## config.mk

```make
export PLATFORM = ihp-sg13g2
export DESIGN_NAME = peridot_pfc_arbiter
export DESIGN_NICKNAME = d
export VERILOG_FILES = /design/src/rtl/peridot_pfc_arbiter.sv
export SDC_FILE = /design/constraint.sdc
export NUM_CORES = 1
export LEC_CHECK = 0
export BUFFER_PORTS_ARGS = -buffer_cell sg13g2_buf_2
export CAP_MARGIN = 20
export CORE_MARGIN = 18
export CORE_UTILIZATION = 40
export CTS_CLUSTER_SIZE = 6
export DETAILED_ROUTE_END_ITERATION = 10
export HOLD_SLACK_MARGIN = 0.08
export MAX_ROUTING_LAYER = Metal4
export PLACE_DENSITY = 0.72
export SLEW_MARGIN = 20
export SYNTH_ARGS = -nofsm -noshare
export SYNTH_HDL_FRONTEND = slang
export SYNTH_SLANG_ARGS = --single-unit
```

## constraint.sdc

```tcl
create_clock -name csi_clk -period 2.1 [get_ports csi_clk]
set_input_delay 0 -clock csi_clk [delete_from_list [all_inputs] [get_ports csi_clk]]
set_output_delay 0 -clock csi_clk [all_outputs]
set_load 0.005 [all_outputs]
```

## src/rtl/peridot_pfc_arbiter.sv

```systemverilog
// Two-port Avalon-MM front end sharing one PFC register command bus.
// Each transaction runs IDLE -> CMD -> ACK; a new winner is picked only in IDLE.
module peridot_pfc_arbiter #(
   parameter int FIXED_PRIORITY = 0
) (
   input  logic        csi_clk,
   input  logic        rsi_reset,
   input  logic [3:0]  avs_a_address,
   input  logic        avs_a_read,
   input  logic        avs_a_write,
   input  logic [31:0] avs_a_writedata,
   output logic [31:0] avs_a_readdata,
   output logic        avs_a_waitrequest,
   input  logic [3:0]  avs_b_address,
   input  logic        avs_b_read,
   input  logic        avs_b_write,
   input  logic [31:0] avs_b_writedata,
   output logic [31:0] avs_b_readdata,
   output logic        avs_b_waitrequest,
   output logic [36:0] coe_pfc_cmd,
   input  logic [31:0] coe_pfc_resp
);

   typedef enum logic [1:0] {
      ST_IDLE = 2'd0,
      ST_CMD  = 2'd1,
      ST_ACK  = 2'd2
   } state_t;

   localparam logic PORT_A = 1'b0;
   localparam logic PORT_B = 1'b1;

   state_t      state_r;
   state_t      state_s;
   logic        req_a_s;
   logic        req_b_s;
   logic        winner_s;
   logic        win_wr_s;
   logic [3:0]  win_addr_s;
   logic [31:0] win_data_s;
   logic        latch_s;
   logic        capture_s;
   logic        cmd_wr_s;
   logic        wait_a_s;
   logic        wait_b_s;

   logic        last_grant_r;
   logic        cmd_wr_r;
   logic [3:0]  cmd_addr_r;
   logic [31:0] cmd_data_r;
   logic [31:0] rdata_a_r;
   logic [31:0] rdata_b_r;
   logic        wait_a_r;
   logic        wait_b_r;

   assign req_a_s = avs_a_read | avs_a_write;
   assign req_b_s = avs_b_read | avs_b_write;

   // Winner selection; last_grant_r doubles as the granted port of the live transaction.
   always_comb begin
      winner_s = PORT_A;
      if (req_a_s && req_b_s) begin
         if (FIXED_PRIORITY != 0) begin
            winner_s = PORT_A;
         end else begin
            winner_s = (last_grant_r == PORT_A) ? PORT_B : PORT_A;
         end
      end else if (req_b_s) begin
         winner_s = PORT_B;
      end else begin
         winner_s = PORT_A;
      end
   end

   // Mux the winning port's transaction; read+write together counts as a write.
   always_comb begin
      if (winner_s == PORT_B) begin
         win_wr_s   = avs_b_write;
         win_addr_s = avs_b_address;
         win_data_s = avs_b_writedata;
      end else begin
         win_wr_s   = avs_a_write;
         win_addr_s = avs_a_address;
         win_data_s = avs_a_writedata;
      end
   end

   // State register.
   always_ff @(posedge csi_clk or posedge rsi_reset) begin
      if (rsi_reset) begin
         state_r <= ST_IDLE;
      end else begin
         state_r <= state_s;
      end
   end

   // Next-state logic.
   always_comb begin
      state_s = state_r;
      case (state_r)
         ST_IDLE: begin
            if (req_a_s || req_b_s) begin
               state_s = ST_CMD;
            end else begin
               state_s = ST_IDLE;
            end
         end
         ST_CMD:  state_s = ST_ACK;
         ST_ACK:  state_s = ST_IDLE;
         default: state_s = ST_IDLE;
      endcase
   end

   // Output decode: next values for the registered outputs.
   always_comb begin
      latch_s   = 1'b0;
      capture_s = 1'b0;
      cmd_wr_s  = 1'b0;
      wait_a_s  = 1'b1;
      wait_b_s  = 1'b1;
      case (state_r)
         ST_IDLE: begin
            if (req_a_s || req_b_s) begin
               latch_s  = 1'b1;
               cmd_wr_s = win_wr_s;
            end else begin
               latch_s  = 1'b0;
            end
         end
         ST_CMD: begin
            capture_s = ~cmd_wr_r;
            if (last_grant_r == PORT_B) begin
               wait_b_s = 1'b0;
            end else begin
               wait_a_s = 1'b0;
            end
         end
         ST_ACK:  latch_s = 1'b0;
         default: latch_s = 1'b0;
      endcase
   end

   // Transaction latch, write strobe, readdata capture and waitrequest registers.
   always_ff @(posedge csi_clk or posedge rsi_reset) begin
      if (rsi_reset) begin
         last_grant_r <= PORT_B;
         cmd_wr_r     <= 1'b0;
         cmd_addr_r   <= 4'h0;
         cmd_data_r   <= 32'h0;
         rdata_a_r    <= 32'h0;
         rdata_b_r    <= 32'h0;
         wait_a_r     <= 1'b1;
         wait_b_r     <= 1'b1;
      end else begin
         cmd_wr_r <= cmd_wr_s;
         wait_a_r <= wait_a_s;
         wait_b_r <= wait_b_s;
         if (latch_s) begin
            last_grant_r <= winner_s;
            cmd_addr_r   <= win_addr_s;
            cmd_data_r   <= win_data_s;
         end
         if (capture_s) begin
            if (last_grant_r == PORT_B) begin
               rdata_b_r <= coe_pfc_resp;
            end else begin
               rdata_a_r <= coe_pfc_resp;
            end
         end
      end
   end

   assign coe_pfc_cmd       = {cmd_wr_r, cmd_addr_r, cmd_data_r};
   assign avs_a_readdata    = rdata_a_r;
   assign avs_b_readdata    = rdata_b_r;
   assign avs_a_waitrequest = wait_a_r;
   assign avs_b_waitrequest = wait_b_r;

endmodule
```

==> results of run 1 <==
## repair_timing
item                                   4_1_cts  5_1_grt
setup endpoints to repair                    0        0
endpoints found under the hold margin      104        0
hold buffers                               108        0
## sequential cells by signal, summed over array words and instances (netlist names)
register           count
avs_a_readdata        32
avs_b_readdata        32
cmd_data_r            32
cmd_addr_r             4
state_r                2
avs_a_waitrequest      1
avs_b_waitrequest      1
cmd_wr_r               1
last_grant_r           1
## cell families (layout without fill, tap and decap cells)
kind of cell / count (synthesis) / in the layout / share of synthesized area [%]
buffers and inverters: 21 / 386 / 5.04
AO/OA/AOI/OAI: 2 / 2 / 0.220
multiplexers: 137 / 137 / 30.2
flip-flops: 106 / 106 / 62.9
AND/OR/NAND/NOR: 12 / 12 / 1.63
## power groups by stage
stage          logic, mW  registers (mW)  clock network (mW)
3_3_place_gp        2.40            4.50                   0
4_1_cts             2.70            4.51                1.75
3_5_place_dp        2.45            4.52                   0
2_1_floorplan       1.53            4.49                   0
6_report            2.69            4.51                1.71
5_1_grt             2.90            4.59                1.81
## cells in the final DEF, fill, tap and decap left out
cell type / instances
buf_2: 212
mux2_1: 135
dlygate4sd3_1: 108
dfrbpq_1: 106
buf_1: 38
buf_16: 16
inv_1: 10
nor3_2: 2
mux2_2: 2
nand2b_2: 1
inv_2: 1
and2_2: 1
nor2b_2: 1
or2_1: 1
nor2_2: 1
nor2b_1: 1
o21ai_1: 1
nor3_1: 1
nand2_1: 1
a21oi_1: 1
nor4_1: 1
nor2_1: 1
buf_8: 1
## tightest hold or removal path: cells and delay by family
family,cells,cell delay [ns]
simple gates,3,0.25
buf+inv,1,0.07
## cell type report
class                      instances  area, sq um
fill                             885         7400
timing repair buffer             358         3960
multi-input combinational        151         2640
clock buffer                      17          749
sequential                       106         5190
inverter                           5         29.0
clock inverter                     6         32.7
## path summary, 6_finish.rpt
path	start	to	slack, ns	cells after the start
worst max-delay path	last_grant_r$_DFFE_PP1P_	cmd_data_r[16]$_DFFE_PP0P_	0.35	5
worst min-delay path	avs_a_read	state_r[0]$_DFF_PP0_	0.08	4
worst max register to register	last_grant_r$_DFFE_PP1P_	cmd_data_r[16]$_DFFE_PP0P_	0.35	5
worst min register to register	avs_b_readdata[15]$_DFFE_PP0P_	avs_b_readdata[15]$_DFFE_PP0P_	0.31	1
max in group asynchronous	rsi_reset	avs_b_readdata[15]$_DFFE_PP0P_	1.05	6
min in group asynchronous	rsi_reset	cmd_addr_r[1]$_DFFE_PP0P_	0.41	3
## metal layers
| metal | track usage (%) | vias to the layer above |
|---|---|---|
| Metal2 | 21.6 | 1535 |
| Metal5 | - | - |
| Metal1 | - | 1798 |
| Metal4 | 0.196 | 0 |
| Metal3 | 11.6 | 38 |
==> results.md, run 1 <==
- The flow ran to the end, but the final reports show violations.
- The checks that failed: fanout limit.
- OpenSTA, run right after detailed placement, puts the worst setup slack at 0.711 ns.
- For the pin with the worst max-slew slack, the measured transition is between 0.4 and 0.5 ns.
- The final antenna-violating net count is 0.
- The initial antenna violation count came to 0.
- The height of the die is around 180 microns.
- Once layout is complete, the cells apart from fillers number about 640.
- The slack of the critical path is around 0.35 ns.
- Sorting the synthesized cells by area gives the leading types as dfrbpq_1 (63%), mux2_1 (30%), buf_8 (2.6%).
- The number of max-cap violations is 0.
- The final number of hold-violating endpoints is 0.
- The highest metal layer used by the detailed router is Metal4.
- The synthesized design contains roughly 110 register bits.
- The class of the tightest hold or removal check is primary input to flip-flop.
- The highest fanout seen on the critical path is 8.
- The largest stage delay on the critical path is roughly 0.40 ns.
- The max-slew violation total from the final report is 0.
- For this run, the total global-route usage over all layers was measured as 11.2%.
- The cell at the root of the clock tree is buf_8.
- The worst setup path is captured at a flip-flop.
- The sequential cell fraction of total power is slightly above 50%.
- The number of buffers inserted during clock tree synthesis is 17.
- Traced cell by cell, the critical path runs through o21ai_1, buf_1, mux2_1, dlygate4sd3_1, mux2_1.
- The switching part of the total is between 20% and 30%.
- The critical path's most frequent cell is mux2_1.
- The via count of the first global-routing pass is between 3000 and 4000.
- The fraction of synthesized cell area taken by the top area cell type is 62.9%.
- The number of port buffers is between 200 and 250.
- The top cell type by total area after synthesis is dfrbpq_1.
- The worst max-slew margin expressed relative to the limit is between 80 and 90%.
- The estimated wirelength of the detail-placed design is between 10000 and 15000 microns.
- Relative to the synthesized area, the layout overhead comes to 52.8%.
- The minimum clock period after layout is about 1.7 ns.
- The final cycle utilization of the critical path is ~83%.
- The post-route netlist has 37.0% of its cells at a drive strength greater than 1.
- Based on the critical path, the design can be clocked at up to 0.572 GHz.
- The post-synthesis net count is between 300 and 400.
- The initial core utilization is 41.2%.
- Hold is met by between 0.08 and 0.09 ns.
- The number of diodes is 0.
- The final design instance area without fill is about 0.013 sq mm.
- The endpoint required time on the critical path is 2.27 ns.
- In this run the core area contains 37 standard-cell rows.
- The part of the total power dissipated in the clock network is between 10% and 20%.
- The detailed-route DRC error count is 0.
- Setup repair after global routing left no endpoint under its margin.
- The worst setup path is launched from a flip-flop.
- The leakage power is between 500 and 600 nW.
- The global placement routability congestion is 0.711.
- For this run, the post-layout net count is 749.
- At the end of the flow the core is filled with cells to 63.0%.
- The I/O pin count is approximately 210.
- In this run the cell area of the synthesized design comes to 0.00825 sq mm.
- The routed design uses 333 microns of Metal4 wire.
- The wire length on Metal3 is 7720 microns.
- For this design, the slowest cell found on the critical path is dlygate4sd3_1.
- The overall power of the completed layout is 8.91 mW.
- The critical path buffer and inverter count is 2.
- The number of max-fanout violations in the final report is 1.
- The vias per cell is around 5.2.
- The detailed router finished its first iteration with 150 violations.
- The signal arrival time at the worst endpoint is about 1.9 ns.
- The worst-case IR drop observed on VDD is roughly 4800 uV.
- The total internal power is approximately 7.1 mW.
- The area of the die is ~0.032 sq mm.
- The total of warnings raised by yosys is 1.
- The total wirelength of the detailed-routed design is 19600 microns.
- The final clock skew is between 0.008 and 0.009 ns.
- The total power per unit cell area is around 710 mW/mm^2.
- The most numerous cell in the Yosys netlist is mux2_1.
- The net load switching power is ~1.8 mW.
- Averaged over all synthesized cells, the footprint is about 30 sq um.
- Once the clock tree was built, the setup fixing pass inserted 0 buffers.
- After clock tree synthesis, the clock-pin slew on the worst setup and hold paths is 0.03 ns.
- Entering global routing, the biggest net connects 17 pins.
- The TritonCTS clock tree is built.
- After detailed routing, the average wire length per cell comes to approximately 30 microns.
- Synthesis instantiated 23 different standard cells from the library.
- The sum of negative setup slack is 0 ns.
- The commonest cells after synthesis are mux2_1 (135), dfrbpq_1 (106), buf_8 (9).
- The horizontal die dimension is 180 microns.
- The tap cell count is 0.
- The number of buffers on the longest clock path is 2.
- The detailed router put a total of 11600 microns of wire on Metal2.
- Sequential elements use 62.9% of the synthesized area.
- After technology mapping, the gate count stands at around 280.
- Clock tree synthesis found a total of ~110 sinks.
- In this run, placement finished with an instance count of approximately 500.
- The routed layout has between 3000 and 4000 vias.
- The most instantiated flip-flop cell in the synthesis netlist is dfrbpq_1.
- The first global-routing pass estimated 28800 microns of wire.
- The clock tree synthesis step divided the H-tree into 4 levels.
- The worst setup path is of the flip-flop to flip-flop kind.
- The total congestion overflow is 0.
- The family with the most delay on the worst path is buffers and inverters.
- The post-cts gate resize count is 0.
- Setup violations remaining at the end of the flow were counted as 0.
- The clock latency at the later pin of the worst-skew pair is 0.29 ns.
- The first detailed-routing pass took 4 iterations.
- In this run, the combinational gates consume 30.2% of the power.
- In this run the standard cell core region covers 0.0200 sq mm.
- The placed cell area is ~0.01 sq mm.
Power figures use the tool's default switching activity.
==> inputs of run 2 (changes only) <==
- clock period: 2.1 -> 1.6 ns (I/O delays scaled with it)
==> run 2 against run 1 <==
Against the previous run: the run still ends with fanout limit unresolved; combinational power up 33%; count of clock-buffer cells in the layout unchanged; core utilization up 0.38 points; sequential share of layout area down 0.25 points; critical path depth up 1; clock power up 33%; global-route usage up 0.094 points; die area unchanged; total power up 32%; register-to-register slack worse by 0.24 ns; cell area up 0.60%; critical path type unchanged; highest routed layer unchanged.
==> results.md, run 2 (synthesis results as in run 1) <==
- Across the run, the number of max-cap violations was 0.
- The total internal power is between 9 and 10 mW.
- After detailed routing, the average wire length per cell comes to about 30 microns.
- The class of the tightest hold or removal check is primary input to flip-flop.
- The highest fanout seen on the critical path is 8.
- The most congested layer reported by global routing is Metal2.
- The via count of the first global-routing pass is just under 4000.
- 0 antenna diodes ended up in the layout.
- Per report_power, the clock group accounts for slightly below 20% of the total.
- The area overhead of the layout relative to synthesis is 53.8%.
- Combinational logic burns 30.5% of the power.
- The global placement routability congestion is just over 0.7.
- Setup slack closes at 0.111 ns.
- The fmax is 0.672 GHz.
- The final-report setup violation count is 0.
- In this run the critical register-to-register path is launched from last_grant_r$_DFFE_PP1P_.
- The number of port buffers is 212.
- The first detailed-routing pass ran for 4 iterations.
- The buffer count from post-CTS setup fixing is 0.
- Setup repair after global routing left no endpoint under its margin.
- The height of the die is between 150 and 200 microns.
- The minimum clock period after layout is between 1 and 1.5 ns.
- The sum of negative setup slack is 0 ns.
- The DRC violation total after the first TritonRoute iteration is 156.
- The number of cell rows is 37.
- In this run the most critical hold path is launched from avs_a_read.
- The estimated wirelength of the detail-placed design is roughly 14000 microns.
- The vias per cell is 5.23.
- The initial core utilization is 41.2%.
- For the final database, setup skew stands at between 0.005 and 0.006 ns.
- The number of cells on the worst reg-to-reg path is 6.
- The endpoint type of the worst setup path is a flip-flop.
- The CTS sink count is approximately 110.
- The path with the worst hold slack has its endpoint at cmd_data_r[20]$_DFFE_PP0P_.
- The total power per unit cell area is between 900 and 1000 mW/mm^2.
- The max-slew violation total from the final report came to 0.
- From left edge to right edge, the die measures around 180 microns.
- The Metal3 track demand over resource in global routing is about an eighth.
- The most common cell after layout, fill and taps aside is buf_2.
- The switching part of the total is around a fifth.
- The final cycle utilization of the critical path is between 90 and 100%.
- Counting instances, the worst hold path has a depth of 6.
- The wire length of the first global-routing pass is between 20000 and 30000 microns.
- For this run, global-route usage on Metal2 was measured as about a fifth.
- Tap insertion was completed with 0 tapcells.
- Clock tree synthesis inserted a total of 17 buffers.
- The worst register-to-register path ends at cmd_data_r[16]$_DFFE_PP0P_.
- Across the VDD grid, the largest voltage drop is between 10000 and 15000 uV.
- TritonCTS built the clock tree.
- The die covers 0.0323 sq mm.
- The Metal4 track utilization from global routing is less than 1%.
- Clock latency on the worst-skew pair, taken at its later pin, is 0.29 ns.
- In this run the register-to-register setup slack is 0.11 ns.
- The post-place setup slack is 0.167 ns.
- The clock passes through at most 2 buffers.
- Leaving out fill and tap cells, the most frequent cells in the layout are buf_2 (224), mux2_1 (135), dlygate4sd3_1 (108).
- The final reports fail on fanout limit.
- The run finished, with violations left.
- The clock tree synthesis step divided the H-tree into 4 levels.
- The total congestion overflow is 0.
- The cell at the root of the clock tree is buf_8.
- The endpoint required time on the critical path is between 1.5 and 2 ns.
- The initial antenna violation count is 0.
- The final antenna-violating net count is 0.
- STA classifies the critical path startpoint as a flip-flop.
- In this run the count of I/O pins placed on the die edge is between 200 and 250.
- The core region is between 0.02 and 0.025 sq mm.
- Clock-pin slew was measured on the worst setup and hold paths at 0.03 ns.
- Cells with a size suffix above 1 make up 39.1% of the layout.
- For this run, the post-layout net count is about 750.
- The net load switching power is roughly 2.4 mW.
- At the pin with the least slew margin, the transition time is about 0.23 ns.
- The sequential cell fraction of total power is roughly 50%.
- For this design the static power due to leakage is just under 600 nW.
- The number of max-fanout violations in the final report is 1.
- The final number of hold-violating endpoints was 0.
- The overall track demand over capacity in global routing is 11.3%.
- The critical path is of the flip-flop to flip-flop type.
- Entering global routing, the biggest net connects 17 pins.
- The final-layout fill cell count is 888.
- For this block, the via count after detailed routing is roughly 3400.
- The worst pin sits at a relative slew slack of roughly 91%.
- For this block, the routed nets add up to roughly 20000 microns of wire.
- For this run, design rule violations remaining after detail routing come to 0.
- For the worst setup path, the data arrival time is 1.66 ns.
[run 2: cell count changes in the layout (fill, tap and decap cells not counted)]
| cell | delta |
|---|---|
| buf_1 | -10 |
| buf_8 | +1 |
| buf_2 | +12 |
| buf_4 | +1 |
| inv_1 | -1 |
| inv_2 | +1 |
[run 2: worst max-delay path: stages, from the launching register on]
cell           delay (ns)
dfrbpq_1             0.23
o21ai_1              0.13
buf_2                0.14
buf_2                0.16
mux2_1               0.20
dlygate4sd3_1        0.39
mux2_1               0.12
[run 2: repair_timing]
item | CTS | global route
hold buffers | 108 | 0
setup endpoints to repair | 0 | 27
hold endpoints to repair | 105 | 0
gates resized for setup | 0 | 5
[run 2: worst max-delay path by stage]
stage	slack [ns]	cells past startpoint	start	end
final	0.11	6	last_grant_r$_DFFE_PP1P_	cmd_data_r[16]$_DFFE_PP0P_
after global routing	0.02	6	last_grant_r$_DFFE_PP1P_	cmd_data_r[10]$_DFFE_PP0P_
after detailed placement	0.17	7	state_r[1]$_DFF_PP0_	avs_a_readdata[12]$_DFFE_PP0P_
after CTS	0.03	6	last_grant_r$_DFFE_PP1P_	cmd_data_r[29]$_DFFE_PP0P_
after global placement	0.35	6	state_r[1]$_DFF_PP0_	avs_a_readdata[23]$_DFFE_PP0P_
after floorplan	0.46	1	rsi_reset	avs_a_readdata[0]$_DFFE_PP0P_
[run 2: metal layers]
metal / wire [microns] / vias up
Metal5: 0 / -
Metal4: 221 / 0
Metal3: 8380 / 37
Metal2: 11100 / 1540
Metal1: - / 1805
[run 2: cell type report]
type	instances	area [sq um]	area share, %
timing repair buffer	362	4040	31.8
multi-input combinational	151	2640	20.8
sequential	106	5190	40.9
clock inverter	6	32.7	0.257
clock buffer	17	749	5.91
inverter	5	30.8	0.243
[run 2: power by group through the flow]
stage,registers [mW],logic (mW),clock network [mW]
after floorplan,5.87,2.01,0
after global placement,5.91,3.20,0
after detailed placement,5.94,3.25,0
after CTS,5.92,3.59,2.32
after global routing,6.03,3.86,2.41
final,5.92,3.59,2.27
[run 2: per-stage QoR]
stage	hold WS [ns]	total power [mW]	util [%]	cells	area, sq um
3_3_place_gp	0.195	9.11	50.6	515	10100
2_1_floorplan	0.0992	7.88	-	278	8250
4_1_cts	0.236	11.8	63.4	647	12700
5_1_grt	0.239	12.3	63.4	647	12700
3_5_place_dp	0.187	9.19	50.6	516	10100
6_report	0.243	11.8	63.4	647	12700
==> inputs of run 3 (changes only) <==
- RECOVER_POWER: default -> 100
==> run 3 against run 2 <==
Against the previous run: die area stayed put; the flow still finishes with violations (fanout limit); clock power hardly changed; core utilization is 1.2 points lower; clock skew hardly changed; count of clock-buffer cells in the layout stayed put; first-iteration DRC count is 11% lower; register-to-register slack hardly changed; hold slack better by 0.028 ns; critical endpoint unchanged.
==> results.md, run 3 (synthesis results as in run 1) <==
- The path class of the tightest hold or removal check is primary input to flip-flop.
- For flop-to-flop paths, the worst setup slack is roughly 0.11 ns.
- Wires add up to 19600 microns.
- The longest clock path from root to sink contains 2 buffers.
- The worst max-slew margin expressed relative to the limit is around nine tenths.
- During I/O placement, the number of pins put on the boundary was ~210.
- The deepest level of the CTS H-tree is 4.
- The clock reaches the later pin of the worst-skew pair after approximately 0.29 ns.
- The final cycle utilization of the critical path is ~93%.
- The kind of start point of the critical path is a flip-flop.
- 0 antenna diodes ended up in the layout.
- The final-layout fill cell count is between 900 and 1000.
- The placeable core area is around 0.02 sq mm.
- The part of the total power dissipated in the clock network is 19.8%.
- The number of port buffers is about 210.
- In this run the power density over the cells is 919 mW/mm^2.
- The final hold slack is about 0.27 ns.
- The via count of the first global-routing pass was 3867.
- The sequential cell fraction of total power is between 50% and 60%.
- After routing, the total negative slack on setup checks comes to 0 ns.
- The final clock skew is 0.00511 ns.
- For this run the aggregate overflow at the end of global routing stands at 0.
- The tree is rooted in a buf_8.
- Setup repair after global routing left no endpoint under its margin.
- Of all nets on the critical path, the largest fanout is 8.
- The initial core utilization is between 40% and 50%.
- The worst setup path is of the flip-flop to flip-flop kind.
- For this design, the sink count on the clock tree is between 100 and 150.
- The die is approximately 180 microns wide.
- The final number of hold-violating endpoints is 0.
- The detailed router placed about 3400 vias in this run.
- The total internal power is 9.05 mW.
- The congestion estimate from routability-driven global placement came to between 0.7 and 0.8.
- For this design the static power due to leakage is 590 nW.
- The worst hold path terminates at avs_b_readdata[12]$_DFFE_PP0P_.
- Entering global routing, the biggest net connects 17 pins.
- The DRC violation total after the first TritonRoute iteration is about 140.
- The hold path startpoint is coe_pfc_resp[12].
- The number of max-fanout violations in the final report came to 1.
- In the final layout, the share of cells above drive strength 1 is 21.5%.
- The hold-critical path depth is 3.
- IR analysis of the VDD net gives a maximum drop of between 10000 and 15000 uV.
- The height of the die is ~180 microns.
- The switching part of the total is between 20% and 30%.
- Leaving out fill and tap cells, the most frequent cell in the layout is buf_1.
- The max-slew violation total from the final report was 0.
- The initial antenna violation count was 0.
- The TritonCTS clock tree is built.
- The final reports fail on fanout limit.
- The run finished, with violations left.
- The fmax is 0.672 GHz.
- The detail route stage leaves a number of antenna-violating nets equal to 0.
- For this run, design rule violations remaining after detail routing come to 0.
- The wire length of the first global-routing pass is between 20000 and 30000 microns.
- The net load switching power is 2.40 mW.
- The startpoint of the lowest-slack register-to-register path is last_grant_r$_DFFE_PP1P_.
- The worst register-to-register path has a depth of 6.
- The overall track demand over capacity in global routing is 11.3%.
- Data on the critical path is required at its endpoint by between 1.5 and 2 ns.
- Detailed placement finished with a half-perimeter wire length of about 14000 microns.
- For the pin with the worst max-slew slack, the measured transition is ~0.24 ns.
- The area overhead of the layout relative to synthesis is 50.9%.
- The layout net count is 753.
- In this run the critical register-to-register path is captured at cmd_data_r[16]$_DFFE_PP0P_.
- The combinational group share of total power is about 29%.
- The final-report setup violation count is 0.
- The clock-pin slew on the worst setup and hold paths is roughly 0.030 ns.
- For this floorplan the total number of well-tap instances is 0.
- The floorplan has 37 rows.
- The minimum clock period after layout is 1.49 ns.
- Across the run, the number of max-cap violations was 0.
- After detailed routing, the average wire length per cell comes to 30.2 microns.
- The endpoint type of the worst setup path is a flip-flop.
- After clock tree synthesis, the setup repair step added 0 buffers.
- For the worst setup path, the data arrival time is ~1.7 ns.
- The pre-antenna-repair detailed-routing pass consisted of 4 iterations.
- The area of the die is 0.0323 sq mm.
- Using the TritonRoute via totals, the vias-per-cell ratio works out to 5.19.
- In the layout the commonest cells are buf_1 (138), mux2_1 (135), buf_2 (116).
- Counting the buffers created by CTS gives 17.
==> run 3: changes by cell type in the layout (fill, tap and decap cells not counted) <==
cell,before,now
buf_1,28,138
buf_2,224,116
inv_1,9,11
inv_2,2,0
buf_4,1,0
buf_8,2,1
nand2b_1,0,1
nand2b_2,1,0
nor3_1,1,2
nor3_2,2,1
==> run 3: power by group through the flow <==
stage / logic, mW / clock network [mW] / registers [mW]
finish: 3.28 / 2.27 / 5.90
global route: 3.57 / 2.41 / 6.00
CTS: 3.59 / 2.32 / 5.92
detailed placement: 3.25 / 0 / 5.94
global placement: 3.20 / 0 / 5.91
floorplan: 2.01 / 0 / 5.87
==> run 3: layer usage <==
metal | vias up | GRT usage, % | wire, microns
Metal1 | 1805 | - | -
Metal2 | 1533 | 20.6 | 11100
Metal3 | 20 | 12.6 | 8350
Metal4 | 0 | 0.182 | 154
Metal5 | - | - | 0
==> run 3: cell type report <==
type | count | area (sq um) | area share [%]
sequential | 106 | 5190 | 41.7
clock inverter | 6 | 32.7 | 0.262
multi-input combinational | 151 | 2630 | 21.1
clock buffer | 17 | 749 | 6.02
timing repair buffer | 362 | 3820 | 30.7
inverter | 5 | 27.2 | 0.219
==> run 3: repair_timing <==
item	in CTS	in global routing
setup endpoints to repair	0	27
hold endpoints to repair	105	0
resized for setup	0	5
hold buffers	108	0
==> run 3: how the worst max path moves through the flow <==
stage / start / endpoint / cells after the start
final: last_grant_r$_DFFE_PP1P_ / cmd_data_r[16]$_DFFE_PP0P_ / 6
after global routing: last_grant_r$_DFFE_PP1P_ / cmd_data_r[10]$_DFFE_PP0P_ / 6
after CTS: last_grant_r$_DFFE_PP1P_ / cmd_data_r[29]$_DFFE_PP0P_ / 6
after detailed placement: state_r[1]$_DFF_PP0_ / avs_a_readdata[12]$_DFFE_PP0P_ / 7
after global placement: state_r[1]$_DFF_PP0_ / avs_a_readdata[23]$_DFFE_PP0P_ / 6
after floorplan: rsi_reset / avs_a_readdata[0]$_DFFE_PP0P_ / 1
==> run 3: stage by stage <==
| stage | area (sq um) | total power [mW] | instances | util [%] | setup slack [ns] |
|---|---|---|---|---|---|
| 2_1_floorplan | 8250 | 7.88 | 278 | - | 0.464 |
| 3_3_place_gp | 10100 | 9.11 | 515 | 50.6 | 0.351 |
| 3_5_place_dp | 10100 | 9.19 | 516 | 50.6 | 0.167 |
| 4_1_cts | 12700 | 11.8 | 647 | 63.4 | 0.0346 |
| 5_1_grt | 12400 | 12.0 | 647 | 62.2 | 0.0249 |
| 6_report | 12400 | 11.4 | 647 | 62.2 | 0.112 |
==> run 3: worst max-delay path, stage by stage, from the launching register on <==
cell           delay, ns
dfrbpq_1            0.23
o21ai_1             0.12
buf_2               0.15
buf_2               0.17
mux2_1              0.20
dlygate4sd3_1       0.39
mux2_1              0.12
